--- src/rtl/pc_sequencer_if.sv ---
// Control/ALU to fetch-address handshake bundle for pc_sequencer.
// master drives the step controls; slave returns the fetch address and status.
interface pc_sequencer_if #(
   parameter int PC_BITS     = 9,
   parameter int TARGET_BITS = 8
);
   logic                   start;
   logic                   stall;
   logic                   next_ins;
   logic                   jump_flag;
   logic [1:0]             jump_mode;
   logic [TARGET_BITS-1:0] target;
   logic [PC_BITS-1:0]     pc_out;
   logic                   busy;
   logic                   done;
   logic                   stack_overflow;
   logic                   stack_underflow;

   modport master (
      output start, stall, next_ins, jump_flag, jump_mode, target,
      input  pc_out, busy, done, stack_overflow, stack_underflow
   );

   modport slave (
      input  start, stall, next_ins, jump_flag, jump_mode, target,
      output pc_out, busy, done, stack_overflow, stack_underflow
   );
endinterface

--- src/rtl/pc_sequencer.sv ---
// Program counter with start/run/done FSM, abs/rel/call/return jumps and a return-address stack.
// Latency: one registered update per cycle; stall or next_ins=0 holds pc_out.
module pc_sequencer #(
   parameter int PC_BITS     = 9,
   parameter int TARGET_BITS = 8,
   parameter int STACK_DEPTH = 4,
   parameter int START_ADDR  = 0,
   parameter int DONE_ADDR   = 435
) (
   input  logic          clock,
   input  logic          reset_n,
   pc_sequencer_if.slave bus
);
   localparam int CNT_W = $clog2(STACK_DEPTH + 1);
   localparam int IDX_W = (STACK_DEPTH > 1) ? $clog2(STACK_DEPTH) : 1;
   localparam logic [PC_BITS-1:0] START_PC = PC_BITS'(START_ADDR);
   localparam logic [PC_BITS-1:0] DONE_PC  = PC_BITS'(DONE_ADDR);
   localparam logic [CNT_W-1:0]   FULL_CNT = CNT_W'(STACK_DEPTH);

   typedef enum logic [1:0] {
      IDLE = 2'd0,
      RUN  = 2'd1,
      DONE = 2'd2
   } state_t;

   state_t             state, state_n;
   logic [PC_BITS-1:0] pc, pc_n;
   logic [CNT_W-1:0]   cnt, cnt_n;
   logic               ovf, ovf_n;
   logic               unf, unf_n;
   logic               push;
   logic [PC_BITS-1:0] stack [STACK_DEPTH];

   logic [PC_BITS-1:0] pc_inc;
   logic [PC_BITS-1:0] tgt_zx;
   logic [PC_BITS-1:0] tgt_sx;
   logic [IDX_W-1:0]   push_idx;
   logic [IDX_W-1:0]   pop_idx;

   assign pc_inc   = pc + 1'b1;
   assign tgt_zx   = PC_BITS'(bus.target);
   assign tgt_sx   = PC_BITS'($signed(bus.target));
   assign push_idx = IDX_W'(cnt);
   assign pop_idx  = IDX_W'(cnt - 1'b1);

   always_comb begin
      state_n = state;
      pc_n    = pc;
      cnt_n   = cnt;
      ovf_n   = ovf;
      unf_n   = unf;
      push    = 1'b0;
      case (state)
         IDLE: begin
            if (bus.start) begin
               state_n = RUN;
               pc_n    = START_PC;
               cnt_n   = '0;
               ovf_n   = 1'b0;
               unf_n   = 1'b0;
            end
         end
         RUN: begin
            // Arrival at DONE_ADDR wins over whatever step is requested this cycle.
            if (pc == DONE_PC) begin
               state_n = DONE;
            end else if (bus.next_ins && !bus.stall) begin
               if (!bus.jump_flag) begin
                  pc_n = pc_inc;
               end else begin
                  case (bus.jump_mode)
                     2'b00: pc_n = tgt_zx;
                     2'b01: pc_n = pc + tgt_sx;
                     2'b10: begin
                        if (cnt == FULL_CNT) begin
                           pc_n  = pc_inc;
                           ovf_n = 1'b1;
                        end else begin
                           push  = 1'b1;
                           cnt_n = cnt + 1'b1;
                           pc_n  = tgt_zx;
                        end
                     end
                     default: begin
                        if (cnt == '0) begin
                           pc_n  = pc_inc;
                           unf_n = 1'b1;
                        end else begin
                           pc_n  = stack[pop_idx];
                           cnt_n = cnt - 1'b1;
                        end
                     end
                  endcase
               end
            end
         end
         DONE: begin
            pc_n = DONE_PC;
            if (bus.start) begin
               state_n = RUN;
               pc_n    = START_PC;
               cnt_n   = '0;
               ovf_n   = 1'b0;
               unf_n   = 1'b0;
            end
         end
         default: begin
            state_n = IDLE;
            pc_n    = START_PC;
         end
      endcase
   end

   always_ff @(posedge clock) begin
      if (!reset_n) begin
         state <= IDLE;
         pc    <= START_PC;
         cnt   <= '0;
         ovf   <= 1'b0;
         unf   <= 1'b0;
      end else begin
         state <= state_n;
         pc    <= pc_n;
         cnt   <= cnt_n;
         ovf   <= ovf_n;
         unf   <= unf_n;
      end
   end

   // Entries above cnt are don't-care, so the storage itself needs no reset.
   always_ff @(posedge clock) begin
      if (push) stack[push_idx] <= pc_inc;
   end

   assign bus.pc_out          = pc;
   assign bus.busy            = (state == RUN);
   assign bus.done            = (state == DONE);
   assign bus.stack_overflow  = ovf;
   assign bus.stack_underflow = unf;
endmodule

--- src/flat_wrapper.sv ---
// flat-port wrapper written by rule: the top's interface ports become plain ports
module pc_sequencer_flat 
#(
   parameter int PC_BITS     = 9,
   parameter int TARGET_BITS = 8,
   parameter int STACK_DEPTH = 4,
   parameter int START_ADDR  = 0,
   parameter int DONE_ADDR   = 435
)
  (clock, reset_n, bus_start, bus_stall, bus_next_ins, bus_jump_flag, bus_jump_mode, bus_target, bus_pc_out, bus_busy, bus_done, bus_stack_overflow, bus_stack_underflow);
  pc_sequencer_if #(.PC_BITS(PC_BITS), .TARGET_BITS(TARGET_BITS)) bus_i ();
  input  logic clock;
  input  logic reset_n;
  input wire logic [$bits(bus_i.start)-1:0] bus_start;
  input wire logic [$bits(bus_i.stall)-1:0] bus_stall;
  input wire logic [$bits(bus_i.next_ins)-1:0] bus_next_ins;
  input wire logic [$bits(bus_i.jump_flag)-1:0] bus_jump_flag;
  input wire logic [$bits(bus_i.jump_mode)-1:0] bus_jump_mode;
  input wire logic [$bits(bus_i.target)-1:0] bus_target;
  output wire logic [$bits(bus_i.pc_out)-1:0] bus_pc_out;
  output wire logic [$bits(bus_i.busy)-1:0] bus_busy;
  output wire logic [$bits(bus_i.done)-1:0] bus_done;
  output wire logic [$bits(bus_i.stack_overflow)-1:0] bus_stack_overflow;
  output wire logic [$bits(bus_i.stack_underflow)-1:0] bus_stack_underflow;
  assign bus_i.start = bus_start;
  assign bus_i.stall = bus_stall;
  assign bus_i.next_ins = bus_next_ins;
  assign bus_i.jump_flag = bus_jump_flag;
  assign bus_i.jump_mode = bus_jump_mode;
  assign bus_i.target = bus_target;
  assign bus_pc_out = bus_i.pc_out;
  assign bus_busy = bus_i.busy;
  assign bus_done = bus_i.done;
  assign bus_stack_overflow = bus_i.stack_overflow;
  assign bus_stack_underflow = bus_i.stack_underflow;
  pc_sequencer #(.PC_BITS(PC_BITS), .TARGET_BITS(TARGET_BITS), .STACK_DEPTH(STACK_DEPTH), .START_ADDR(START_ADDR), .DONE_ADDR(DONE_ADDR)) u_core (.clock(clock), .reset_n(reset_n), .bus(bus_i));
endmodule
--- config.mk ---
export PLATFORM = asap7
export DESIGN_NAME = pc_sequencer_flat
export DESIGN_NICKNAME = d
export VERILOG_FILES = /design/src/rtl/pc_sequencer_if.sv /design/src/rtl/pc_sequencer.sv /design/src/flat_wrapper.sv
export SDC_FILE = /design/constraint.sdc
export NUM_CORES = 1
export LEC_CHECK = 0
export BUFFER_PORTS_ARGS = -buffer_cell BUFx2_ASAP7_75t_R
export CORE_ASPECT_RATIO = 1.1
export CORE_MARGIN = 1
export CORE_UTILIZATION = 55
export CORNER = TC
export DETAILED_ROUTE_END_ITERATION = 6
export HOLD_SLACK_MARGIN = 15.0
export PLACE_DENSITY_LB_ADDON = 0.05
export SYNTH_ARGS = -nofsm -noshare
export SYNTH_HDL_FRONTEND = slang
export SYNTH_SLANG_ARGS = --single-unit
export TNS_END_PERCENT = 50
--- constraint.sdc ---
# times in ps, capacitances in fF
create_clock -name clock -period 430 [get_ports clock]
set_input_delay 86 -clock clock [delete_from_list [all_inputs] [get_ports clock]]
set_output_delay 86 -clock clock [all_outputs]
set_load 2 [all_outputs]
-- Word-level counts from Yosys, hierarchy flattened
Memories as Yosys holds them, arrays and structs flattened.
Index checks and enable logic that the tools add are counted.
- memories kept: 1
- logic and storage cells: 84
- memory bits (writable): 36
- bits of input ports: 16
- output and inout port bits: 13
- flip-flop bits (word level): 16
- add/sub/neg operators: 4
- reductions and logical operators: 14
- eq/ne operators: 19
- multiplexer cells: 41
- memories (name ; words ; width ; rd ports ; clocked after memory_dff ; write ports ; RTL line ; RTL):
    u_core.stack ; 4 ; 9 ; 1 ; 0 ; 1 ; pc_sequencer.sv:32 ; logic [PC_BITS-1:0] stack [STACK_DEPTH];
- operator list (cell ; count):
    9-bit 2-to-1 mux ; 7
    9-bit case mux with 3 select lines ; 2
    1-bit 2-to-1 mux ; 19
    3-bit 2-to-1 mux ; 6
    7-bit AND reduction ; 2
    2-bit by 1-bit != test with 1-bit output, second input constant ; 6
    3-bit case mux with 2 select lines ; 2
    2-bit != test, second input constant ; 5
    9-bit by 1-bit adder with 9-bit output, second input constant ; 1
    9-bit adder ; 1
    9-bit == test, second input constant ; 1
    8-bit AND reduction ; 1
    3-bit != test, second input constant ; 2
    2-bit by 1-bit == test with 1-bit output, second input constant ; 2
    2-bit == test, second input constant ; 2
    2-bit zero test ; 2
    2-bit 2-to-1 mux ; 2
    1-bit case mux with 2 select lines ; 2
    2-bit case mux with 2 select lines ; 1
    2-bit OR reduction ; 2
    3-bit by 1-bit adder with 3-bit output, second input constant ; 1
    3-bit == test, second input constant ; 1
    3-bit zero test ; 1
    3-bit AND reduction ; 1
    other kinds (6) ; 6

-- Logic depth before layout (Yosys ltp)
Gate-level depths: netlist of the first run.
- word-level depth: 9
- depth in mapped cells: 12
- mapped depth without buffers: 11

-- Worst setup path after synthesis of the first run
Ideal clock, no wire load.
- path kind: register to register
- start: reg u_core.pc[0] (netlist: u_core.bus.pc_out[0])
- end: reg u_core.pc[6] (netlist: u_core.bus.pc_out[6])
- setup slack: 34.0 ps
- required time: 423.2 ps
- arrival: 389.2 ps
- buffers on the path: 1
- stages on the path, launching flop included: 13
- cell sequence: DFFHQNx1 BUFx4f INVx2 AND2x2 FAx1 INVx1 MAJx2 AO221x1 NAND2x1 XNOR2x2 AO222x2 AO221x1 OA211x2
- word-level cells in the longest chain between the ends: 7
- RTL lines (what ; RTL line ; RTL):
    from (decl) ; pc_sequencer.sv:27 ; logic [PC_BITS-1:0] pc, pc_n;
    from (signal assigned) ; pc_sequencer.sv:123 ; pc <= pc_n;
    9-bit by 1-bit adder with 9-bit output ; pc_sequencer.sv:40 ; assign pc_inc = pc + 1'b1;
    9-bit 2-to-1 mux, on equally long branches ; pc_sequencer.sv:85, pc_sequencer.sv:75 ;
    9-bit case mux with 3 select lines ; pc_sequencer.sv:71 ; case (bus.jump_mode)
    9-bit 2-to-1 mux ; pc_sequencer.sv:68 ; if (!bus.jump_flag) begin
    9-bit 2-to-1 mux ; pc_sequencer.sv:67 ; end else if (bus.next_ins && !bus.stall) begin
    9-bit 2-to-1 mux ; pc_sequencer.sv:65 ; if (pc == DONE_PC) begin
    9-bit case mux with 3 select lines ; pc_sequencer.sv:53 ; case (state)
Parallel ways exist; a longest one is shown, timed or not. The select of a mux whose other input is x is not followed.
A chain may end at the register's enable or synchronous reset.

-- Worst setup path in the final report of the first run
- start: reg u_core.pc[1] (netlist: u_core.bus.pc_out[1])
- end: reg u_core.pc[6] (netlist: u_core.bus.pc_out[6])
Same word-level chain as after synthesis.

==> summary.txt, run 1 <==
Power Dens Cells: 5621 nW/um^2
Worst Hold Class: in -> reg
RSZ-0062 raised after global routing: false
Slew Limit Fails: 0
Setup Buffers After CTS: 0
non-filler instance count after layout: 503
Tcrit/Tclk final: 92.85%
slew at the pin closest to its max-slew limit: 153.8 ps
Final #Nets: 448
Initial Utilization: 56.21%
status: finished, final reports clean
post-synth top area share: 31.15%
final clock skew: 6.550 ps
setup TNS: 0 ps
clk sinks: 52
Post-DP Area: 52.25 um^2
Clock transition at path regs: 48 ps
flops & latches, synth: 52
final setup vio count: 0
Worst R2R End: u_core.bus.pc_out[6]
R2R cell count: 10
hold depth: 3
total CTS buffers: 5
max-cap violation count: 0
Ant. Diodes: 0
Rows: 36
global placement routability congestion: 0.6056
r2r setup slk: 31 ps
syn_area_per_cell: 0.1214 um^2
drt pass-1 iters: 4
WHS: 51.55 ps
final instance area: 52.77 um^2
synth top area cells: DFFHQNx1 31%, AO21x1 8.6%, NOR2x1 6.6%
Core Footprint: 86.61 um^2
Yosys warnings: 1
Die X: 10.97 um
I/O pin count: 29
CP endpoint kind: register
min-delay src: bus_start
Die Y: 11.87 um
Total GRT Usage: 9.272%
latest clock arrival within the worst-skew pair: 60 ps
first-pass GRT wire length: 1550 um
vias in the first global route: 3207
Detail Route Antenna Nets: 0
Distinct cells, synth: 36
Longest Clk Path Bufs: 2
Async SR Flop Fraction: 0%
placed cell count: 496
Cells after Synth: 401
CTS tree: built
Clk Tree Root Cell: BUFx2
initial drt markers: 89
IR drop worst, VDD: 1.636 mV
Worst setup SP type: register
IO buf count: 28
Worst Path Required: 493 ps
Layout area overhead: 8.385%
Vias/cell: 7.123
Final Util: 60.93%
Critical Path Start: u_core.bus.pc_out[1]
Yosys top cell by area: DFFHQNx1
reg-to-reg critical path startpoint: u_core.bus.pc_out[1]
pin count of the biggest net entering global routing: 39
share of layout cells above drive strength 1: 36.43%
Hold Buf Count CTS: 0
syn_nets: 418
die area: 130.2 um^2
H-tree depth: 2
Cell Area, Synth: 48.68 um^2
hold endpoint: u_core.cnt[2]
crit path max fanout: 5
CP Class: reg -> reg
GRT overflow: 0
drc violations: 0
Main synth FF type: DFFHQNx1
DPL Wire Length: 715.5 um
fin crit period: 399.3 ps
number of gates resized after cts: 0
WL final: 971 um
DR WL/cell: 1.930 um
register area share after synthesis: 31.15%
slew margin rel.: 51.93%
crit path DAT: 463 ps
Vias: 3583
Leak Pwr: 0.04958 uW
final hold vios: 0
Max Fclk: 2.505 GHz
==> sequential cells by signal, indices dropped and copies added (netlist names) <==
signal / cells
u_core.cnt: 3
u_core.stack: 36
u_core.bus.stack_overflow: 1
u_core.bus.pc_out: 9
u_core.bus.stack_underflow: 1
u_core.state: 2
==> worst max path at each step <==
stage	end	slack (ps)	cells after the start
2_1_floorplan	u_core.bus.pc_out[6]	34	12
3_3_place_gp	u_core.bus.pc_out[6]	18	11
3_5_place_dp	u_core.bus.pc_out[6]	13	11
4_1_cts	u_core.bus.pc_out[6]	34	10
5_1_grt	u_core.bus.pc_out[6]	21	10
6_report	u_core.bus.pc_out[6]	31	10
==> Yosys cell counts, drive strengths merged (7+ instances only) <==
cell type	count
AND2	19
AND3	13
AO21	49
AO221	7
BUF	21
DFFHQN	52
INV	44
NAND2	34
NOR2	37
OA21	19
OA211	26
OAI21	8
OR2	12
XNOR2	19
==> placed cells by master, fill, tap and decap left out, types with 3 or more instances in the layout <==
| master | n |
|---|---|
| AND2x2 | 17 |
| INVx1 | 41 |
| XNOR2x2 | 17 |
| OR3x1 | 5 |
| OA21x2 | 19 |
| DFFHQNx1 | 52 |
| OR2x2 | 12 |
| AND4x1 | 3 |
| AND3x1 | 11 |
| AO21x1 | 48 |
| NOR2x1 | 37 |
| AND5x1 | 3 |
| INVx2 | 3 |
| AO221x1 | 7 |
| BUFx2 | 33 |
| OA211x2 | 26 |
| MAJx2 | 3 |
| OAI21x1 | 8 |
| AO32x1 | 5 |
| BUFx3 | 16 |
| NAND2x1 | 34 |
| AO22x1 | 4 |
| OR4x1 | 4 |
| AOI21x1 | 5 |
==> area by class of cell <==
cell class                 instances  area [um^2]
timing repair buffer              44        3.441
tap                               72        2.100
multi-input combinational        284        29.58
sequential                        52        15.16
clock inverter                     2       0.1458
fill                             508        33.84
clock buffer                       5       0.3645
inverter                          44        1.968
==> critical path, stage by stage, from the launching register on <==
cell      delay [ps]
DFFHQNx1          78
INVx1             34
FAx1              40
INVx1             18
MAJx2             33
AO221x1           37
NAND2x1           23
XNOR2x2           39
AO222x2           38
AO221x1           28
OA211x2           35
==> cell families after synthesis <==
kind of cell | after synthesis | share of synthesized area (%)
buffers and inverters | 65 | 8.086
AOI/OAI and AO/OA | 128 | 28.27
adders and majority gates | 4 | 1.228
xor gates and xnor gates | 21 | 6.978
DFF | 52 | 31.15
and+or+nand+nor | 131 | 24.29
==> per-stage QoR <==
stage          power, uW  setup slack [ps]
6_report           296.6             30.74
4_1_cts            297.1             33.77
2_1_floorplan      227.5             34.00
3_5_place_dp       241.4             12.98
3_3_place_gp       241.1             17.65
5_1_grt            305.3             21.03
==> report_power, final <==
| part | internal (uW) | leakage, uW | total, uW | switching, uW |
|---|---|---|---|---|
| combinational | 38.2 | 0.0378 | 73.9 | 35.7 |
| sequential | 155 | 0.0113 | 162 | 6.88 |
| clock | 14.0 | 0.000495 | 61.1 | 47.0 |
| total | 207 | 0.0496 | 297 | 89.6 |
==> routing by layer <==
metal,vias to the layer above,wire length [um],global-route usage (%)
M1,1429,-,-
M2,1935,404,21.91
M3,191,466,18.94
M4,28,73,1.690
M5,0,25,2.278
M6,0,0,0
M7,-,0,0
No activity file was read; power rests on OpenSTA's default activity.
==> run 2: changes to the inputs <==
- PLACE_DENSITY_LB_ADDON: 0.05 -> 0.2
==> summary.txt, run 2 (synthesized netlist as in run 1, its figures left out) <==
Clock transition at path regs: 50 ps (+2 ps)
crit path max fanout: 12 (+7)
IR drop worst, VDD: 2.115 mV (+29%)
Ant. Diodes: 0 (unchanged)
DPL Wire Length: 702.5 um (-1.8%)
WHS: 50.50 ps (-1.051 ps)
latest clock arrival within the worst-skew pair: 61 ps (about the same)
Vias: 3577 (-0.17%)
R2R cell count: 9 (-1)
worst setup margin: 37.33 ps (+6.590 ps)
IO buf count: 28 (unchanged)
Sequential Area: 15.16 um^2 (unchanged)
Final #Nets: 442 (-1.3%)
M4 WL: 84 um (+15%)
Power Dens Cells: 6121 nW/um^2 (+8.9%)
max-cap violation count: 0 (unchanged)
Total GRT Usage: 9.356% (+0.085 points)
hold depth: 3 (unchanged)
GRT overflow: 0 (unchanged)
number of gates resized after cts: 0 (unchanged)
fin crit period: 392.7 ps (-6.590 ps)
final clock skew: 7.751 ps (+1.201 ps)
crit path cell chain: BUFx3 -> OR4x1 -> OR5x1 -> AND2x4 -> AND3x2 -> AND3x1 -> BUFx6f -> NAND2x1 -> OA21x2
Worst Hold Class: in -> reg
H-tree depth: 2 (unchanged)
Max Fclk: 2.547 GHz (+1.7%)
Hold Buf Count CTS: 0 (unchanged)
status: finished, final reports clean
global placement routability congestion: 0.6004 (-0.86%)
Rows: 36 (unchanged)
first-pass GRT wire length: 1573 um (+1.5%)
final hold vios: 0 (unchanged)
Detail Route Antenna Nets: 0 (unchanged)
total CTS buffers: 5 (unchanged)
Clk Tree Root Cell: BUFx2
Longest Clk Path Bufs: 2 (unchanged)
Worst setup SP type: register
routed wire length on M3: 479 um (+2.8%)
Tcrit/Tclk final: 91.32% (-1.5 points)
slew at the pin closest to its max-slew limit: 107.8 ps (-45.98 ps)
Die X: 10.97 um (unchanged)
CP peak stage delay: 68 ps (-10 ps)
CP Class: reg -> reg
vias in the first global route: 3288 (+2.5%)
setup TNS: 0 ps (unchanged)
Setup Buffers After CTS: 0 (unchanged)
Slew Limit Fails: 0 (unchanged)
M2 wire length: 381 um (-5.7%)
Layout area overhead: 8.415% (about the same)
CTS tree: built
Core Footprint: 86.61 um^2 (unchanged)
commonest non-fill, non-tap cell in the layout: DFFHQNx1
die area: 130.2 um^2 (unchanged)
RSZ-0062 raised after global routing: false
Initial Utilization: 56.21% (unchanged)
Vias/cell: 7.183 (+0.83%)
Largest Register: u_core.stack
initial drt markers: 98 (+10%)
share of layout cells above drive strength 1: 35.68% (-0.75 points)
max reg flops: 36 (unchanged)
Worst Path Required: 478 ps (-15 ps)
I/O pin count: 29 (unchanged)
clk sinks: 52 (unchanged)
final setup vio count: 0 (unchanged)
area of the multi-input gates: 29.58 um^2 (unchanged)
Slowest-stage cell, CP: OR5x1
slew margin rel.: 66.30% (+14 points)
DR WL/cell: 1.938 um (+0.38%)
FILL cells: 502 (-1.2%)
CP endpoint kind: register
final instance area: 52.78 um^2 (about the same)
WL final: 965 um (-0.62%)
drc violations: 0 (unchanged)
pin count of the biggest net entering global routing: 39 (unchanged)
Die Y: 11.87 um (unchanged)
most frequent cells in the layout: 52 x DFFHQNx1, 48 x AO21x1, 41 x INVx1
crit path DAT: 441 ps (-22 ps)
Post-DP Area: 51.79 um^2 (-0.89%)
Leak Pwr: 0.04947 uW (-0.23%)
Place WS: 14.68 ps (+1.702 ps)
drt pass-1 iters: 4 (unchanged)
run 2: critical path, delay by kind of cell (launching register included):
family,cells,cell delay [ps]
flops,1,66
buf+inv,2,67
simple gates,6,220
compound gates,1,22
run 2: routing by layer:
layer  GRT usage (%)  part of all wire (%)
M7                 0                     0
M2             21.69                    39
M4             1.628                   8.7
M5             2.018                   2.1
M3             19.73                    50
M6                 0                     0
run 2: worst paths after layout:
kind                         to            startpoint  slack [ps]
min reg2reg  u_core.stack[3][0]    u_core.stack[3][0]          65
max          u_core.stack[2][0]  u_core.bus.pc_out[0]          37
min               u_core.cnt[2]             bus_start          50
max reg2reg  u_core.stack[2][0]  u_core.bus.pc_out[0]          37
run 2: final cells by class:
type                       instances  area share [%]
sequential                        52           28.73
multi-input combinational        284           56.05
clock buffer                       8           1.878
timing repair buffer              38           5.635
inverter                          44           3.729
tap                               72           3.978
run 2: where the power goes:
part / total (uW) / internal, uW / leakage (uW) / switching (uW)
clock: 88.5 / 41.4 / 0.00126 / 47.1
combinational: 72.7 / 37.6 / 0.0369 / 35.0
sequential: 162 / 155 / 0.0113 / 7.18
total: 323 / 234 / 0.0495 / 89.3
run 2: stage by stage:
stage | total power [uW] | util, % | std cells
after detailed placement | 240.4 | 59.80 | 490
final | 323.1 | 60.94 | 498
after CTS | 324.0 | 60.94 | 498
after global placement | 239.8 | 59.80 | 490
after global routing | 332.3 | 60.94 | 498
after floorplan | 227.5 | - | 401
==> run 3: changes to the inputs <==
- ABC_AREA: not set -> 1
==> summary.txt, run 3 <==
post-synth top area share: 29.16% (-2.0 points)
flops & latches, synth: 52 (unchanged)
Worst Hold Class: in -> reg
Die Y: 12.20 um (+2.8%)
Power Internal: 248.2 uW (+6.2%)
Hold Buf Count CTS: 0 (unchanged)
Worst Path Required: 480 ps (+2 ps)
Tcrit/Tclk final: 84.25% (-7.1 points)
final hold vios: 0 (unchanged)
DPL Wire Length: 769.2 um (+9.5%)
I/O pin count: 29 (unchanged)
pin count of the biggest net entering global routing: 19 (-51%)
Cell Area, Synth: 52.01 um^2 (+6.8%)
final instance area: 55.11 um^2 (+4.4%)
RSZ-0062 raised after global routing: false
slew at the pin closest to its max-slew limit: 156.5 ps (+48.65 ps)
total CTS buffers: 5 (unchanged)
crit path max fanout: 18 (+6)
first-pass GRT wire length: 1589 um (+1.0%)
Layout area overhead: 5.971%
CP Class: reg -> reg
FILL cells: 525 (+4.6%)
Clock Power Share: 24.2% (-3.2 points)
die area: 137.5 um^2 (+5.6%)
Rows: 37 (+2.8%)
synth top area cells: DFFHQNx1 29%, NOR2x1 12%, AO21x1 9.1%
IO buf count: 28 (unchanged)
Vias/cell: 6.665 (-7.2%)
Setup Buffers After CTS: 0 (unchanged)
Max Fclk: 2.760 GHz (+8.4%)
Core Footprint: 92.25 um^2 (+6.5%)
commonest non-fill, non-tap cell in the layout: NOR2x1
number of gates resized after cts: 0 (unchanged)
vias in the first global route: 3329 (+1.2%)
syn_nets: 448 (+7.2%)
Total GRT Usage: 9.042% (-0.31 points)
Async SR Flop Fraction: 0% (unchanged)
CP endpoint kind: register
Main synth FF type: DFFHQNx1
slew margin rel.: 51.09% (-15 points)
Final #Nets: 471 (+6.6%)
Longest Clk Path Bufs: 2 (unchanged)
Yosys top cell by area: DFFHQNx1
DR WL/cell: 1.830 um (-5.6%)
Slew Limit Fails: 0 (unchanged)
status: finished, final reports clean
Largest Register: u_core.stack
switch share: 32.73% (+5.1 points)
IR drop worst, VDD: 2.924 mV (+38%)
latest clock arrival within the worst-skew pair: 63 ps (+2 ps)
drc violations: 0 (unchanged)
GRT overflow: 0 (unchanged)
Die X: 11.27 um (+2.7%)
final clock skew: 7.171 ps (-0.5800 ps)
share of layout cells above drive strength 1: 26.37% (-9.3 points)
Clk Tree Root Cell: BUFx2
Post-DP Area: 54.12 um^2 (+4.5%)
most frequent cells in the layout: 72 x NOR2x1, 54 x AO21x1, 52 x DFFHQNx1
Vias: 3526 (-1.4%)
Synth top cells by count: 72 x NOR2x1, 54 x AO21x1, 52 x DFFHQNx1
Initial Utilization: 56.38% (+0.16 points)
final setup vio count: 0 (unchanged)
Cells after Synth: 431 (+7.5%)
H-tree depth: 2 (unchanged)
Detail Route Antenna Nets: 0 (unchanged)
clk sinks: 52 (unchanged)
fin crit period: 362.3 ps (-30.40 ps)
combinational cell fraction of total power: 27.8% (+5.3 points)
initial drt markers: 80 (-18%)
Worst setup SP type: register
global placement routability congestion: 0.5417 (-9.8%)
Distinct cells, synth: 38 (+5.6%)
Leak Pwr: 0.04685 uW (-5.3%)
syn_area_per_cell: 0.1207 um^2 (-0.61%)
setup TNS: 0 ps (unchanged)
max reg flops: 36 (unchanged)
crit path DAT: 412 ps (-29 ps)
most numerous cell in the Yosys netlist: NOR2x1
max-cap violation count: 0 (unchanged)
Power Dens Cells: 6697 nW/um^2 (+9.4%)
CTS tree: built
Ant. Diodes: 0 (unchanged)
NetSw: 120.8 uW (+35%)
WL final: 968 um (+0.31%)
drt pass-1 iters: 6 (+2)
Sequential Power Share: 48.0% (-2.1 points)
Yosys warnings: 1 (unchanged)
register area share after synthesis: 29.16% (-2.0 points)
Clock transition at path regs: 53 ps (+3 ps)
-- run 3: per-stage QoR --
stage / utilization, % / setup slack, ps / std cells / power (uW) / hold slack [ps]
after floorplan: - / 130.9 / 431 / 273.1 / 51.66
after global placement: 58.67 / 79.97 / 521 / 285.1 / 53.10
after detailed placement: 58.67 / 72.70 / 521 / 286.2 / 53.32
after CTS: 59.74 / 71.77 / 529 / 369.5 / 40.37
after global routing: 59.74 / 55.09 / 529 / 379.3 / 40.29
final: 59.74 / 67.72 / 529 / 369.1 / 41.49
-- run 3: path summary, 6_finish.rpt --
path,endpoint,cells after the start,start,slack [ps]
worst min-delay path,u_core.state[0],2,reset_n,41
worst min register to register,u_core.bus.stack_overflow,1,u_core.bus.stack_overflow,52
worst max register to register,u_core.stack[0][0],6,u_core.cnt[0],68
worst max-delay path,u_core.stack[0][0],6,u_core.cnt[0],68
-- run 3: power by group through the flow --
stage	combinational, uW	clock [uW]	sequential [uW]
2_1_floorplan	92.9	0	180
3_3_place_gp	102	0	184
3_5_place_dp	103	0	184
4_1_cts	103	89.5	177
5_1_grt	108	93.2	178
6_report	103	89.2	177
-- run 3: cell type report --
type | count | area (um^2) | area share [%]
Clock buffer | 6 | 0.8019 | 1.455
Clock inverter | 2 | 0.1895 | 0.3439
Inverter | 61 | 2.945 | 5.344
Multi-Input combinational cell | 303 | 31.55 | 57.25
Sequential cell | 52 | 15.16 | 27.51
Tap cell | 74 | 2.158 | 3.915
Timing Repair Buffer | 31 | 2.304 | 4.180
-- run 3: layer usage --
layer | global-route usage, % | wire [um] | up-vias
M7 | 0 | 0 | -
M6 | 0 | 0 | 0
M5 | 2.080 | 24 | 0
M4 | 1.726 | 64 | 21
M3 | 18.96 | 505 | 162
M2 | 20.96 | 374 | 1898
M1 | - | - | 1445
-- run 3: kinds of logic (layout without fill, tap and decap cells) --
kind of cell / count (synthesis) / after routing / share of synthesized area, %
AND/OR/NAND/NOR: 153 / 153 / 27.75
AO/OA/AOI/OAI: 133 / 133 / 27.64
buffers and inverters: 76 / 100 / 10.18
flip-flops: 52 / 52 / 29.16
XOR/XNOR: 15 / 15 / 4.626
adder cells (fa/ha/maj): 2 / 2 / 0.6448
-- run 3: critical path: stages, from the launching register on --
cell,delay [ps]
DFFHQNx1,89
NAND2x2,56
NOR2x2,26
NOR2x1,15
AND3x4,29
AND3x1,86
AO21x2,43
